==> src/rtl/gem_trigger_link_rx.sv <==
// GEM trigger fiber link receiver: aligns 4-word frames on the word-0 comma, rebuilds the 56-bit
// cluster payload, tracks link lock and the latency-marker period, and keeps saturating error counts.
module gem_trigger_link_rx #(
  parameter int unsigned LOCK_FRAMES   = 8,
  parameter int unsigned MAX_MISS      = 4,
  parameter int unsigned MARKER_PERIOD = 128,
  parameter int unsigned ERR_CNT_W     = 16
) (
  input  logic                 clk_160_i,
  input  logic                 reset_n_i,
  input  logic [15:0]          rx_data_i,
  input  logic [1:0]           rx_charisk_i,
  input  logic [1:0]           rx_disperr_i,
  input  logic [1:0]           rx_notintable_i,
  input  logic                 err_cnt_clr_i,
  output logic [13:0]          cluster0_o,
  output logic [13:0]          cluster1_o,
  output logic [13:0]          cluster2_o,
  output logic [13:0]          cluster3_o,
  output logic                 overflow_o,
  output logic                 frame_valid_o,
  output logic                 marker_o,
  output logic                 locked_o,
  output logic                 marker_err_o,
  output logic [ERR_CNT_W-1:0] frame_err_cnt_o,
  output logic [ERR_CNT_W-1:0] marker_err_cnt_o
);

  localparam int unsigned LockW = $clog2(LOCK_FRAMES + 1);
  localparam int unsigned MissW = $clog2(MAX_MISS + 1);
  localparam int unsigned MkW   = $clog2(MARKER_PERIOD + 1);

  typedef enum logic [1:0] {StUnlocked, StAligning, StLocked} state_e;

  state_e           state_q;
  logic [1:0]       wcnt_q;
  logic [LockW-1:0] good_cnt_q;
  logic [MissW-1:0] miss_cnt_q;
  logic             mk_active_q;
  logic [MkW-1:0]   mk_cnt_q;
  logic [39:0]      pay_q;
  logic             ovf_q;
  logic             mk_q;
  logic             bad_q;

  logic        word_err;
  logic        word_bad;
  logic        comma_ok;
  logic        comma_ovf;
  logic        comma_mk;
  logic        frame_good;
  logic        frame_mk;
  logic        mk_due;
  logic [55:0] frame_pay;

  always_comb begin
    word_err  = |{rx_disperr_i, rx_notintable_i};
    word_bad  = word_err | (|rx_charisk_i);
    comma_ok  = 1'b0;
    comma_ovf = 1'b0;
    comma_mk  = 1'b0;
    if (rx_charisk_i == 2'b01 && !word_err) begin
      case (rx_data_i[7:0])
        8'hBC: comma_ok = 1'b1;
        8'hF7: begin comma_ok = 1'b1; comma_ovf = 1'b1; end
        8'hFC: begin comma_ok = 1'b1; comma_mk = 1'b1; end
        8'hFB: begin comma_ok = 1'b1; comma_ovf = 1'b1; comma_mk = 1'b1; end
        default: ;
      endcase
    end
    // Only meaningful while word 3 is on the input.
    frame_good = !bad_q && !word_bad;
    frame_mk   = frame_good && mk_q;
    mk_due     = (mk_cnt_q == MkW'(MARKER_PERIOD - 1));
    frame_pay  = {rx_data_i, pay_q};
  end

  always_ff @(posedge clk_160_i or negedge reset_n_i) begin
    if (!reset_n_i) begin
      state_q          <= StUnlocked;
      wcnt_q           <= 2'd0;
      good_cnt_q       <= '0;
      miss_cnt_q       <= '0;
      mk_active_q      <= 1'b0;
      mk_cnt_q         <= '0;
      pay_q            <= '0;
      ovf_q            <= 1'b0;
      mk_q             <= 1'b0;
      bad_q            <= 1'b0;
      cluster0_o       <= '0;
      cluster1_o       <= '0;
      cluster2_o       <= '0;
      cluster3_o       <= '0;
      overflow_o       <= 1'b0;
      frame_valid_o    <= 1'b0;
      marker_o         <= 1'b0;
      locked_o         <= 1'b0;
      marker_err_o     <= 1'b0;
      frame_err_cnt_o  <= '0;
      marker_err_cnt_o <= '0;
    end else begin
      wcnt_q        <= wcnt_q + 2'd1;
      frame_valid_o <= 1'b0;
      marker_o      <= 1'b0;
      marker_err_o  <= 1'b0;
      if (state_q == StUnlocked) begin
        // Any clean comma is taken as word 0 and starts the first candidate frame.
        if (comma_ok) begin
          state_q    <= StAligning;
          wcnt_q     <= 2'd1;
          good_cnt_q <= '0;
          pay_q[7:0] <= rx_data_i[15:8];
          ovf_q      <= comma_ovf;
          mk_q       <= comma_mk;
          bad_q      <= 1'b0;
        end
      end else begin
        unique case (wcnt_q)
          2'd0: begin
            pay_q[7:0] <= rx_data_i[15:8];
            ovf_q      <= comma_ovf;
            mk_q       <= comma_mk;
            bad_q      <= !comma_ok;
          end
          2'd1: begin
            pay_q[23:8] <= rx_data_i;
            bad_q       <= bad_q | word_bad;
          end
          2'd2: begin
            pay_q[39:24] <= rx_data_i;
            bad_q        <= bad_q | word_bad;
          end
          2'd3: begin
            if (state_q == StAligning) begin
              if (!frame_good) begin
                state_q <= StUnlocked;
              end else if (good_cnt_q == LockW'(LOCK_FRAMES - 1)) begin
                state_q       <= StLocked;
                locked_o      <= 1'b1;
                miss_cnt_q    <= '0;
                mk_active_q   <= 1'b0;
                mk_cnt_q      <= '0;
                frame_valid_o <= 1'b1;
                marker_o      <= mk_q;
                overflow_o    <= ovf_q;
                cluster0_o    <= frame_pay[13:0];
                cluster1_o    <= frame_pay[27:14];
                cluster2_o    <= frame_pay[41:28];
                cluster3_o    <= frame_pay[55:42];
              end else begin
                good_cnt_q <= good_cnt_q + LockW'(1);
              end
            end else begin
              // Marker period tracking; cleared below if this frame drops lock.
              if (!mk_active_q) begin
                if (frame_mk) begin
                  mk_active_q <= 1'b1;
                  mk_cnt_q    <= '0;
                end
              end else if (frame_mk || mk_due) begin
                mk_cnt_q <= '0;
                if (!(frame_mk && mk_due)) begin
                  marker_err_o <= 1'b1;
                  if (marker_err_cnt_o != '1) begin
                    marker_err_cnt_o <= marker_err_cnt_o + ERR_CNT_W'(1);
                  end
                end
              end else begin
                mk_cnt_q <= mk_cnt_q + MkW'(1);
              end
              if (frame_good) begin
                miss_cnt_q    <= '0;
                frame_valid_o <= 1'b1;
                marker_o      <= mk_q;
                overflow_o    <= ovf_q;
                cluster0_o    <= frame_pay[13:0];
                cluster1_o    <= frame_pay[27:14];
                cluster2_o    <= frame_pay[41:28];
                cluster3_o    <= frame_pay[55:42];
              end else begin
                if (frame_err_cnt_o != '1) begin
                  frame_err_cnt_o <= frame_err_cnt_o + ERR_CNT_W'(1);
                end
                if (miss_cnt_q == MissW'(MAX_MISS - 1)) begin
                  state_q     <= StUnlocked;
                  locked_o    <= 1'b0;
                  miss_cnt_q  <= '0;
                  mk_active_q <= 1'b0;
                  mk_cnt_q    <= '0;
                end else begin
                  miss_cnt_q <= miss_cnt_q + MissW'(1);
                end
              end
            end
          end
        endcase
      end
      if (err_cnt_clr_i) begin
        frame_err_cnt_o  <= '0;
        marker_err_cnt_o <= '0;
      end
    end
  end

endmodule
==> config.mk <==
export PLATFORM = asap7
export DESIGN_NAME = gem_trigger_link_rx
export DESIGN_NICKNAME = d
export VERILOG_FILES = /design/src/rtl/gem_trigger_link_rx.sv
export SDC_FILE = /design/constraint.sdc
export NUM_CORES = 1
export LEC_CHECK = 0
export ABC_AREA = 1
export BUFFER_PORTS_ARGS = -buffer_cell BUFx2_ASAP7_75t_R
export CAP_MARGIN = 10
export CORE_MARGIN = 2
export CORE_UTILIZATION = 33
export CORNER = TC
export DETAILED_ROUTE_END_ITERATION = 10
export PLACE_DENSITY = 0.62
export SYNTH_ARGS = -nofsm -noshare
export SYNTH_HDL_FRONTEND = slang
export SYNTH_SLANG_ARGS = --single-unit
==> constraint.sdc <==
# times in ps, capacitances in fF
create_clock -name clk_160_i -period 410 [get_ports clk_160_i]
set_input_delay 0 -clock clk_160_i [delete_from_list [all_inputs] [get_ports clk_160_i]]
set_output_delay 0 -clock clk_160_i [all_outputs]
set_load 10 [all_outputs]
# After elaboration in Yosys (flattened, before gate mapping)
# Index checks and enable logic that the tools add are counted.
totals:
  regBits: 156
  wordCells: 208
  out_inout_bits: 93
op_classes:
  n_mux: 111
  reduce_logical: 40
  n_eq_ne: 25
  bitwise_logic: 3
  n_addsub: 6
op_table:
  columns: ["op", "count"]
  rows:
  - ["$mux W14", 16]
  - ["$mux W16", 14]
  - ["$mux W8", 11]
  - ["$mux W1", 48]
  - ["$add A16 B1 Y16 const B", 2]
  - ["$eq A8 B8 Y1 const B", 4]
  - ["$ne A16 B16 Y1 const B", 2]
  - ["$mux W4", 6]
  - ["$mux W2", 10]
  - ["$reduce_bool A2 Y1", 10]
  - ["$mux W3", 5]
  - ["$reduce_and A5 Y1", 3]
  - ["$ne A2 B2 Y1 const B", 7]
  - ["$add A8 B1 Y8 const B", 1]
  - ["$eq A8 B7 Y1 const B", 1]
  - ["$reduce_and A2 Y1", 4]
  - ["$reduce_and A4 Y1", 2]
  - ["$reduce_or A2 Y1", 4]
  - ["$reduce_or A4 Y1", 2]
  - ["$reduce_and A7 Y1", 1]
  - ["$eq A2 B1 Y1 const B", 3]
  - ["$ne A3 B1 Y1 const B", 2]
  - ["$reduce_and A6 Y1", 1]
  - ["$reduce_bool A3 Y1", 2]
  - ["14 further kinds", 24]

# Depth between registers and ports, before layout
# Gate-level depths: netlist of run 1.
logic_depth:
  word_depth: 13
  ltp_mapped: 9
  depth_no_buf: 9

# Worst setup path after synthesis of run 1
# Ideal clock, no wire load.
synth_path:
  path_type: "reg-to-reg"
  startpoint: "register marker_err_cnt_o[10]"
  endpoint: "register marker_err_cnt_o[14]"
  path_stages_with_launch: 9
  path_buffers: 0
  setup_time_ps: 22.3
  arrival_ps: 288.8
  slack_ps: 98.8
  required_ps: 387.7
  synth_period_minus_slack_ps: 311.2
  path_cell_list: "DFFASRHQNx1 > INVx2 > NAND2x1 > NOR3x2 > NAND2x2 > INVx5 > NOR3x2 > OAI21x1 > NAND2x2"
synth_via:
  elab_chain_cells: 9
  elab_cells_between_ends: 12
  cone_classes: "1 x add/sub; 1 x eq/ne; 8 x mux; 2 x reduce/logical"
synth_rtl:
  columns: ["item", "line_no", "text"]
  rows:
  - ["from (decl)", "26", "output logic [ERR_CNT_W-1:0] marker_err_cnt_o"]
  - ["from (signal assigned)", "165", "marker_err_cnt_o <= marker_err_cnt_o + ERR_CNT_W'(1);"]
  - ["$add A16 B1 Y16", "165", null]
  - ["$mux W16", "164", "if (marker_err_cnt_o != '1) begin"]
  - ["$mux W16", "162", "if (!(frame_mk && mk_due)) begin"]
  - ["$mux W16", "160", "end else if (frame_mk || mk_due) begin"]
  - ["$mux W16", "155", "if (!mk_active_q) begin"]
  - ["$mux W16", "134", "if (state_q == StAligning) begin"]
  - ["$mux W16", "118", "unique case (wcnt_q)"]
  - ["$mux W16", "106", "if (state_q == StUnlocked) begin"]
  - ["$mux W16", "198", "if (err_cnt_clr_i) begin"]
# Parallel ways exist; a longest one is shown, timed or not. The select of a mux whose other input is x is not followed.
# A chain may end at the register's enable or synchronous reset.

# Worst setup path after layout of run 1
layout_path:
  startpoint: "register good_cnt_q[0]"
  endpoint: "register cluster1_o[9]"
layout_via:
  elab_chain_cells: 3
layout_rtl:
  columns: ["item", "line_no", "text"]
  rows:
  - ["from (decl)", "37", "logic [LockW-1:0] good_cnt_q;"]
  - ["from (signal assigned)", "151", "good_cnt_q <= good_cnt_q + LockW'(1);"]
  - ["$eq A4 B3 Y1", "137", "end else if (good_cnt_q == LockW'(LOCK_FRAMES - 1)) begin"]
  - ["$ne A2 B1 Y1 (no source line)", null, null]
  - ["$reduce_and A4 Y1 (no source line)", null, null]
  - ["to (signal assigned)", "147", "cluster1_o <= frame_pay[27:14];"]
  - ["to (signal assigned)", "177", "cluster1_o <= frame_pay[27:14];"]
  - ["to (decl)", "17", "output logic [13:0] cluster1_o,"]
# No other way between the ends.

==> flow_summary.yaml, run 1 <==
routing:
  wl_um: 2760
  routedWlPerCell_um: 2.00
  vias: 8656
  postRouteAntennaNets: 0
  vias_per_cell: 6.26
  drt-pass1-iter-count: 4
  drcViolationCount: 0
  drtIter0Drc: 197
setup_path:
  worstSetupPathType: "reg -> reg"
  ff2ff_path_depth: 7
  end_kind: "flip-flop"
  cp.arrival_ps: 421
  cp.required_ps: 478
  cp_max_fo: 69
  cp-start-kind: "flip-flop"
pwr:
  p_comb_share_pct: 8.1
  vdd_drop_max_mv: 2.58
  internal-power_mw: 0.484
  p_leak_nw: 120
  p_sw_share_pct: 35.6
  power_frac_seq_pct: 35.4
  power_frac_clock_pct: 56.5
  switchingPower_mw: 0.268
  powerDensity_nw_per_um2: 4890
sta:
  finalHoldWorstSlack_ps: 5.99
  finalSetupTns_ps: 0
  worst_pin_slew_ps: 261
  slew_headroom_pct: 18.4
  hold_viol_final: 0
  grt_setup_unrepaired: "no"
  finalCritPeriodShare_pct: 86.0
  skew_ps: 8.03
  slew_violations: 0
  period_needed_ps: 353
  max_freq_mhz: 2830
  setup_viol: 0
logic_synthesis:
  ys_types: 32
  synth_area_leaders: "DFFASRHQNx1 (49%), NOR2x1 (10%), AO21x1 (7.4%), OAI21x1 (4.9%), INVx1 (4.7%)"
  synth_area_um2: 122
  yosysWarnings: 1
  yosys_register_bits: 156
  syn_inst: 852
  ys_seq_area_share_pct: 48.6
  yosysTopAreaCell: "DFFASRHQNx1"
  syn_area_per_cell_um2: 0.143
  synth.top_cell.area_share_pct: 48.6
global_route:
  grt_pass1_vias: 7906
  m3_usage_pct: 12.5
  grt_pass1_wl_um: 4310
  busiest_layer: "M2"
  use_m4_pct: 2.28
  track_usage_pct: 6.29
  overflow: 0
  grtUsagem2_pct: 14.5
  grt_start_max_net_pins: 116
final_layout:
  final_cells: 1382
  area_delta_synth_final_pct: 26.4
  n_fill_cell: 1784
  drive_above_1_share_pct: 27.5
  final_common_cell: "BUFx2"
  final_cell_mix: "BUFx2 (221), DFFASRHQNx1 (156), TIEHIx1 (156), NOR2x1 (145), INVx1 (130)"
  antenna_cells: 0
  final_nets: 1254
  utilization_pct: 42.6
floorplanning:
  fp.coreArea_um2: 361
  rows: 70
  chipWidth_um: 23.2
  start_util_pct: 33.7
  dieArea_um2: 538
  die_height_um: 23.2
  ios: 118
clock_network:
  cts.clk_slew.worst_paths_ps: 19
  cts_max_level: 4
  cts_tree: "built"
  numCtsBuffers: 17
  clkLatencyLatePin_ps: 89
  clock-sinks: 156
  cts_setup_buffers: 0
  root_buffer: "BUFx4"
  postCtsHoldBufs: 106
  cts_buffer_depth: 2
run_status:
  status: "completed"
hold_path:
  min_path_type: "in -> reg"
  holdPathStages: 5
placed_design:
  gp_congestion: 0.543
  portBuffers: 117
  dp_cells: 1244
  place_hpwl_um: 1860
flow_run:
  cap_violations: 0
## logic make-up after synthesis
logic type | synth area share, %
simple gates | 25.2
buf+inv | 7.13
other cells | 0.0359
compound gates | 17.7
xor+xnor | 1.32
flops | 48.6
## metrics by stage
step	power, mW	worst slack (ps)	area (um^2)
2_1_floorplan	0.300	98.8	128
3_3_place_gp	0.320	70.4	140
3_5_place_dp	0.320	65.4	140
4_1_cts	0.761	71.1	154
5_1_grt	0.780	49.6	154
6_report	0.753	57.2	154
## final timing paths
path / slack (ps) / start / to
setup / recovery: 57 / good_cnt_q[0] / cluster1_o[9]
hold / removal: 6 / err_cnt_clr_i / marker_err_cnt_o[10]
setup reg to reg: 57 / good_cnt_q[0] / cluster1_o[9]
hold reg to reg: 58 / ovf_q / ovf_q
max in group asynchronous: 255 / reset_n_i / cluster0_o[11]
min in group asynchronous: 15 / reset_n_i / marker_err_cnt_o[3]
## sequential cells by signal (all words and copies together), names as in the netlist, 2 cells and up
| signal | flops |
|---|---|
| cluster1_o | 14 |
| miss_cnt_q | 3 |
| state_q | 2 |
| mk_cnt_q | 8 |
| cluster2_o | 14 |
| wcnt_q | 2 |
| marker_err_cnt_o | 16 |
| cluster0_o | 14 |
| cluster3_o | 14 |
| frame_err_cnt_o | 16 |
| good_cnt_q | 4 |
| pay_q | 40 |
## power groups by stage
stage / Combinational, mW / Clock (mW) / Sequential [mW]
after CTS: 0.0606 / 0.434 / 0.266
after global placement: 0.0460 / 0 / 0.274
after floorplan: 0.0267 / 0 / 0.274
after detailed placement: 0.0460 / 0 / 0.274
after global routing: 0.0648 / 0.449 / 0.266
final: 0.0610 / 0.426 / 0.266
## critical path, cell delays in order, from the launching register on
cell	delay, ps
DFFASRHQNx1	74
NOR2x1	28
AND3x1	38
OA21x2	51
NAND2x1	23
BUFx6f	48
NOR2x1	22
AO21x1	20
## area by class of cell
type                            count  area, um^2  area share (%)
Inverter                          137        6.15            4.00
Clock inverter                     15        3.11            2.02
Multi-Input combinational cell    529        53.8            35.0
Clock buffer                       17        3.37            2.19
Sequential cell                   156        59.1            38.4
Timing Repair Buffer              232        17.4            11.3
Tie cell                          156        6.82            4.44
Tap cell                          140        4.08            2.65
## metal layers
metal  routed length (um)  up-vias  share of wire (%)
M1                      -     3287                  -
M2                   1110     4912                 40
M3                   1340      390                 49
M4                    243       67                8.8
M5                     66        0                2.4
M6                      0        0                  0
M7                      0        -                  0
## synth_stat cells
| cell type | count |
|---|---|
| BUFx3 | 3 |
| OAI21x1 | 51 |
| AOI22x1 | 5 |
| OA21x2 | 19 |
| BUFx6f | 5 |
| TIEHIx1 | 1 |
| NAND2x1 | 57 |
| NOR3x2 | 2 |
| INVx1 | 130 |
| AND3x1 | 31 |
| NOR2x2 | 6 |
| BUFx2 | 21 |
| NOR2x1 | 145 |
| AOI211x1 | 2 |
| AO21x1 | 103 |
| DFFASRHQNx1 | 156 |
| OR3x1 | 5 |
| INVx2 | 5 |
| INVx3 | 1 |
| XOR2x2 | 9 |
| NAND2x2 | 10 |
| AND2x4 | 1 |
| INVx5 | 1 |
| NAND3x2 | 1 |
| XNOR2x2 | 1 |
| OR5x1 | 1 |
| AOI21x1 | 29 |
| OA211x2 | 2 |
| AND4x1 | 1 |
| NOR3x1 | 4 |
| AND2x2 | 20 |
| NAND3x1 | 24 |
No activity file was read; power rests on OpenSTA's default activity.
==> run 2: changes to the inputs <==
CORE_MARGIN = 1   (was 2)
==> flow_summary.yaml, run 2 (synthesized netlist as in run 1, its figures left out) <==
sta:
  setup_viol: 0
  max_freq_mhz: 2860
  slew_violations: 0
  finalCritPeriodShare_pct: 85.3
  finalSetupTns_ps: 0
  skew_ps: 8.34
  period_needed_ps: 350
  worst_pin_slew_ps: 208
  slew_headroom_pct: 35.0
  grt_setup_unrepaired: "no"
  hold_viol_final: 0
clock_network:
  clkLatencyLatePin_ps: 90
  numCtsBuffers: 17
  cts_buffer_depth: 2
  clock-sinks: 156
  cts.clk_slew.worst_paths_ps: 20
  root_buffer: "BUFx4"
  cts_tree: "built"
  cts_max_level: 4
floorplanning:
  fp.coreArea_um2: 362
  die_height_um: 21.2
  ios: 118
  start_util_pct: 33.6
  rows: 70
  dieArea_um2: 450
  chipWidth_um: 21.2
placed_design:
  portBuffers: 117
  gp_congestion: 0.542
  place_hpwl_um: 1820
setup_path:
  worstSetupPathType: "reg -> reg"
  worst-r2r-setup-slack_ps: 60
  ff2ff_path_depth: 7
  cp.required_ps: 477
  cp_max_fo: 69
  end_kind: "flip-flop"
  cp-start-kind: "flip-flop"
  rr_endpoint: "cluster0_o[0]"
  cp.arrival_ps: 417
  r2r-start: "good_cnt_q[0]"
flow_run:
  cap_violations: 0
global_route:
  grt_pass1_vias: 8068
  grt_start_max_net_pins: 70
  overflow: 0
  grtUsagem2_pct: 16.9
  busiest_layer: "M2"
  use_m4_pct: 2.19
  track_usage_pct: 7.33
  m3_usage_pct: 14.7
  grt_pass1_wl_um: 4230
routing:
  drt-pass1-iter-count: 4
  postRouteAntennaNets: 0
  routedWlPerCell_um: 1.89
  vias: 8565
  drtIter0Drc: 190
  wl_um: 2620
  vias_per_cell: 6.19
  drcViolationCount: 0
final_layout:
  multi_input_area_um2: 53.8
  top_register: "pay_q"
  drive_above_1_share_pct: 27.7
  utilization_pct: 42.4
  largestRegisters: "pay_q x40, frame_err_cnt_o x16, marker_err_cnt_o x16"
  n_fill_cell: 1813
  final_cell_mix: "BUFx2 (221), DFFASRHQNx1 (156), TIEHIx1 (156), NOR2x1 (145), INVx1 (130)"
  largest_register_ffs: 40
  antenna_cells: 0
  area_delta_synth_final_pct: 26.3
  final_common_cell: "BUFx2"
  final_nets: 1256
  ff_latch_area_um2: 59.1
pwr:
  p_leak_nw: 120
  powerDensity_nw_per_um2: 4850
  vdd_drop_max_mv: 2.49
hold_path:
  min_path_type: "in -> async"
run_status:
  status: "completed"
[run 2: worst max-delay path by stage]
| stage | cells past startpoint | startpoint | endpoint | slack, ps |
|---|---|---|---|---|
| final | 7 | good_cnt_q[0] | cluster0_o[0] | 60 |
| after global routing | 7 | good_cnt_q[0] | cluster0_o[3] | 49 |
| after CTS | 7 | good_cnt_q[0] | cluster1_o[6] | 68 |
| after detailed placement | 7 | good_cnt_q[0] | cluster0_o[13] | 74 |
| after global placement | 7 | good_cnt_q[0] | cluster0_o[10] | 81 |
| after floorplan | 8 | marker_err_cnt_o[10] | marker_err_cnt_o[14] | 99 |
[run 2: timing repair]
item / in CTS / in global routing
setup buffers: 0 / 0
hold buffers: 106 / 0
endpoints found under the hold margin: 138 / 0
[run 2: layer usage]
| layer | vias up | routed length, um | share of wire [%] |
|---|---|---|---|
| M7 | - | 0 | 0 |
| M6 | 0 | 0 | 0 |
| M5 | 0 | 73 | 2.8 |
| M4 | 72 | 203 | 7.7 |
| M3 | 402 | 1300 | 50 |
| M2 | 4799 | 1050 | 40 |
| M1 | 3292 | - | - |
[run 2: through the flow]
stage / total power [mW] / hold WS [ps] / area, um^2 / worst slack, ps / instances
5_1_grt: 0.771 / 4.99 / 154 / 49.1 / 1384
4_1_cts: 0.753 / 2.86 / 154 / 68.2 / 1384
2_1_floorplan: 0.300 / -21.2 / 128 / 98.8 / 1007
3_5_place_dp: 0.321 / 28.9 / 140 / 73.9 / 1246
6_report: 0.746 / 5.25 / 154 / 60.3 / 1384
3_3_place_gp: 0.320 / 28.9 / 140 / 81.5 / 1246
[run 2: critical path: stages (launching register included)]
cell         delay (ps)
DFFASRHQNx1          75
NOR2x1               28
AND3x1               38
OA21x2               51
NAND2x1              23
BUFx6f               44
NOR2x1               21
AO21x1               20
[run 2: layout make-up]
| class | count | area share (%) |
|---|---|---|
| sequential | 156 | 38.5 |
| multi-input combinational | 529 | 35.0 |
| timing repair buffer | 234 | 11.4 |
| tie | 156 | 4.44 |
| inverter | 137 | 4.00 |
| tap | 140 | 2.66 |
| clock buffer | 19 | 2.44 |
| clock inverter | 13 | 1.63 |
[run 2: power breakdown]
group / internal (mW) / switching (mW)
logic: 0.0191 / 0.0416
registers: 0.264 / 0.00211
clock network: 0.211 / 0.208
total: 0.495 / 0.251
==> run 3: changes to the inputs <==
CELL_PAD_IN_SITES_DETAIL_PLACEMENT = 1   (was default)
CELL_PAD_IN_SITES_GLOBAL_PLACEMENT = 2   (was default)
CTS_BUF_LIST = BUFx8_ASAP7_75t_R   (was default)
PLACE_DENSITY = 0.81   (was 0.62)
==> flow_summary.yaml, run 3 (synthesized netlist as in run 1, its figures left out) <==
run_status:
  status: "completed"
floorplanning:
  fp.coreArea_um2: 362
  die_height_um: 21.2
  ios: 118
  rows: 70
  chipWidth_um: 21.2
  dieArea_um2: 450
  start_util_pct: 33.6
global_route:
  track_usage_pct: 7.41
  grt_pass1_wl_um: 4310
  overflow: 0
  grt_pass1_vias: 8146
  grt_start_max_net_pins: 157
routing:
  wl_m4_um: 169
  postRouteAntennaNets: 0
  highest_layer: "M5"
  wl_m3_um: 1360
  vias: 8447
  wl_um: 2680
  routedWlPerCell_um: 1.99
  drt-pass1-iter-count: 4
  wl_m2_um: 1100
  drcViolationCount: 0
  drtIter0Drc: 120
  vias_per_cell: 6.27
setup_path:
  worstSetupPathType: "reg -> reg"
  ff2ff_path_depth: 7
  end_kind: "flip-flop"
  cp_max_fo: 101
  r2r-start: "good_cnt_q[0]"
  rr_endpoint: "cluster0_o[3]"
  cp.arrival_ps: 399
  cp.required_ps: 456
  cp-start-kind: "flip-flop"
  worst-r2r-setup-slack_ps: 57
pwr:
  p_sw_share_pct: 35.4
  switchingPower_mw: 0.244
  powerDensity_nw_per_um2: 4560
  power_frac_seq_pct: 38.5
  power_frac_clock_pct: 53.1
  internal-power_mw: 0.446
  p_comb_share_pct: 8.4
  vdd_drop_max_mv: 2.30
  p_leak_nw: 117
final_layout:
  multi_input_area_um2: 53.8
  largest_register_ffs: 40
  n_fill_cell: 2292
  top_register: "pay_q"
  ff_latch_area_um2: 59.1
  final_cell_mix: "BUFx2 (185), DFFASRHQNx1 (156), TIEHIx1 (156), NOR2x1 (145), INVx1 (130)"
  drive_above_1_share_pct: 25.4
  area_delta_synth_final_pct: 24.4
  final_cells: 1347
  antenna_cells: 0
  final_nets: 1219
  final_common_cell: "BUFx2"
  largestRegisters: "pay_q x40, frame_err_cnt_o x16, marker_err_cnt_o x16"
hold_path:
  hold_end: "pay_q[14]"
  min_path_type: "in -> reg"
  holdPathStages: 4
  holdCritStartpoint: "rx_data_i[6]"
sta:
  slew_violations: 0
  finalCritPeriodShare_pct: 86.0
  period_needed_ps: 353
  hold_viol_final: 0
  slew_headroom_pct: 51.8
  grt_setup_unrepaired: "no"
  finalSetupTns_ps: 0
  setup_viol: 0
  skew_ps: 6.45
  max_freq_mhz: 2840
  worst_pin_slew_ps: 154
placed_design:
  portBuffers: 117
  gp_congestion: 0.534
  dp_cells: 1244
  place_hpwl_um: 1870
clock_network:
  root_buffer: "BUFx8"
  cts.clk_slew.worst_paths_ps: 23
  cts_setup_buffers: 0
  cts_max_level: 4
  postCtsHoldBufs: 67
  numCtsBuffers: 17
  ctsResizeCount: 0
  clkLatencyLatePin_ps: 68
  cts_tree: "built"
  clock-sinks: 156
  cts_buffer_depth: 2
flow_run:
  cap_violations: 0
## run 3: changes by cell type in the layout (fill, tap and decap cells not counted), sizes merged
cell / delta
BUF: -39
CKINVDC: +1
INV: +1
## run 3: worst max path at each step
stage | from | to | slack (ps) | depth (start not counted)
after global placement | good_cnt_q[0] | cluster1_o[12] | 83 | 7
after detailed placement | good_cnt_q[0] | cluster0_o[11] | 78 | 7
after global routing | good_cnt_q[0] | cluster0_o[1] | 53 | 7
after CTS | good_cnt_q[0] | cluster3_o[1] | 73 | 7
after floorplan | marker_err_cnt_o[10] | marker_err_cnt_o[14] | 99 | 8
final | good_cnt_q[0] | cluster0_o[3] | 57 | 7
## run 3: critical path, stage by stage, from the launching register on
cell         delay [ps]
DFFASRHQNx1          74
NOR2x1               28
AND3x1               38
OA21x2               50
NAND2x1              19
BUFx10               43
NOR2x1               23
AO21x1               20
## run 3: layer usage
layer,global-route usage (%),up-vias
M7,0,-
M6,0,0
M5,1.43,0
M4,2.29,60
M3,15.2,319
M2,17.2,4851
M1,-,3217
## run 3: stage by stage
step | setup slack (ps) | area, um^2 | util [%] | hold slack, ps | power, mW
after global routing | 53.2 | 151 | 41.8 | 0.161 | 0.715
final | 57.5 | 151 | 41.8 | 2.76 | 0.690
after detailed placement | 77.7 | 140 | 38.5 | 30.4 | 0.320
after global placement | 83.3 | 140 | 38.5 | 29.6 | 0.320
after CTS | 73.5 | 150 | 41.5 | 0.600 | 0.694
after floorplan | 98.8 | 128 | - | -21.2 | 0.300
## run 3: layout make-up
class / count / share of cell area, %
clock buffers: 17 / 1.96
well taps: 140 / 2.70
tie cells: 156 / 4.51
repair buffers: 197 / 10.3
flip-flops and latches: 156 / 39.1
inverters: 137 / 4.06
clock inverters: 15 / 1.89
multi-input cells: 529 / 35.6
## run 3: power groups by stage
stage / Combinational [mW] / Clock, mW / Sequential, mW
finish: 0.0579 / 0.366 / 0.266
floorplan: 0.0267 / 0 / 0.274
detailed placement: 0.0461 / 0 / 0.274
global route: 0.0623 / 0.387 / 0.266
CTS: 0.0550 / 0.373 / 0.266
global placement: 0.0458 / 0 / 0.274
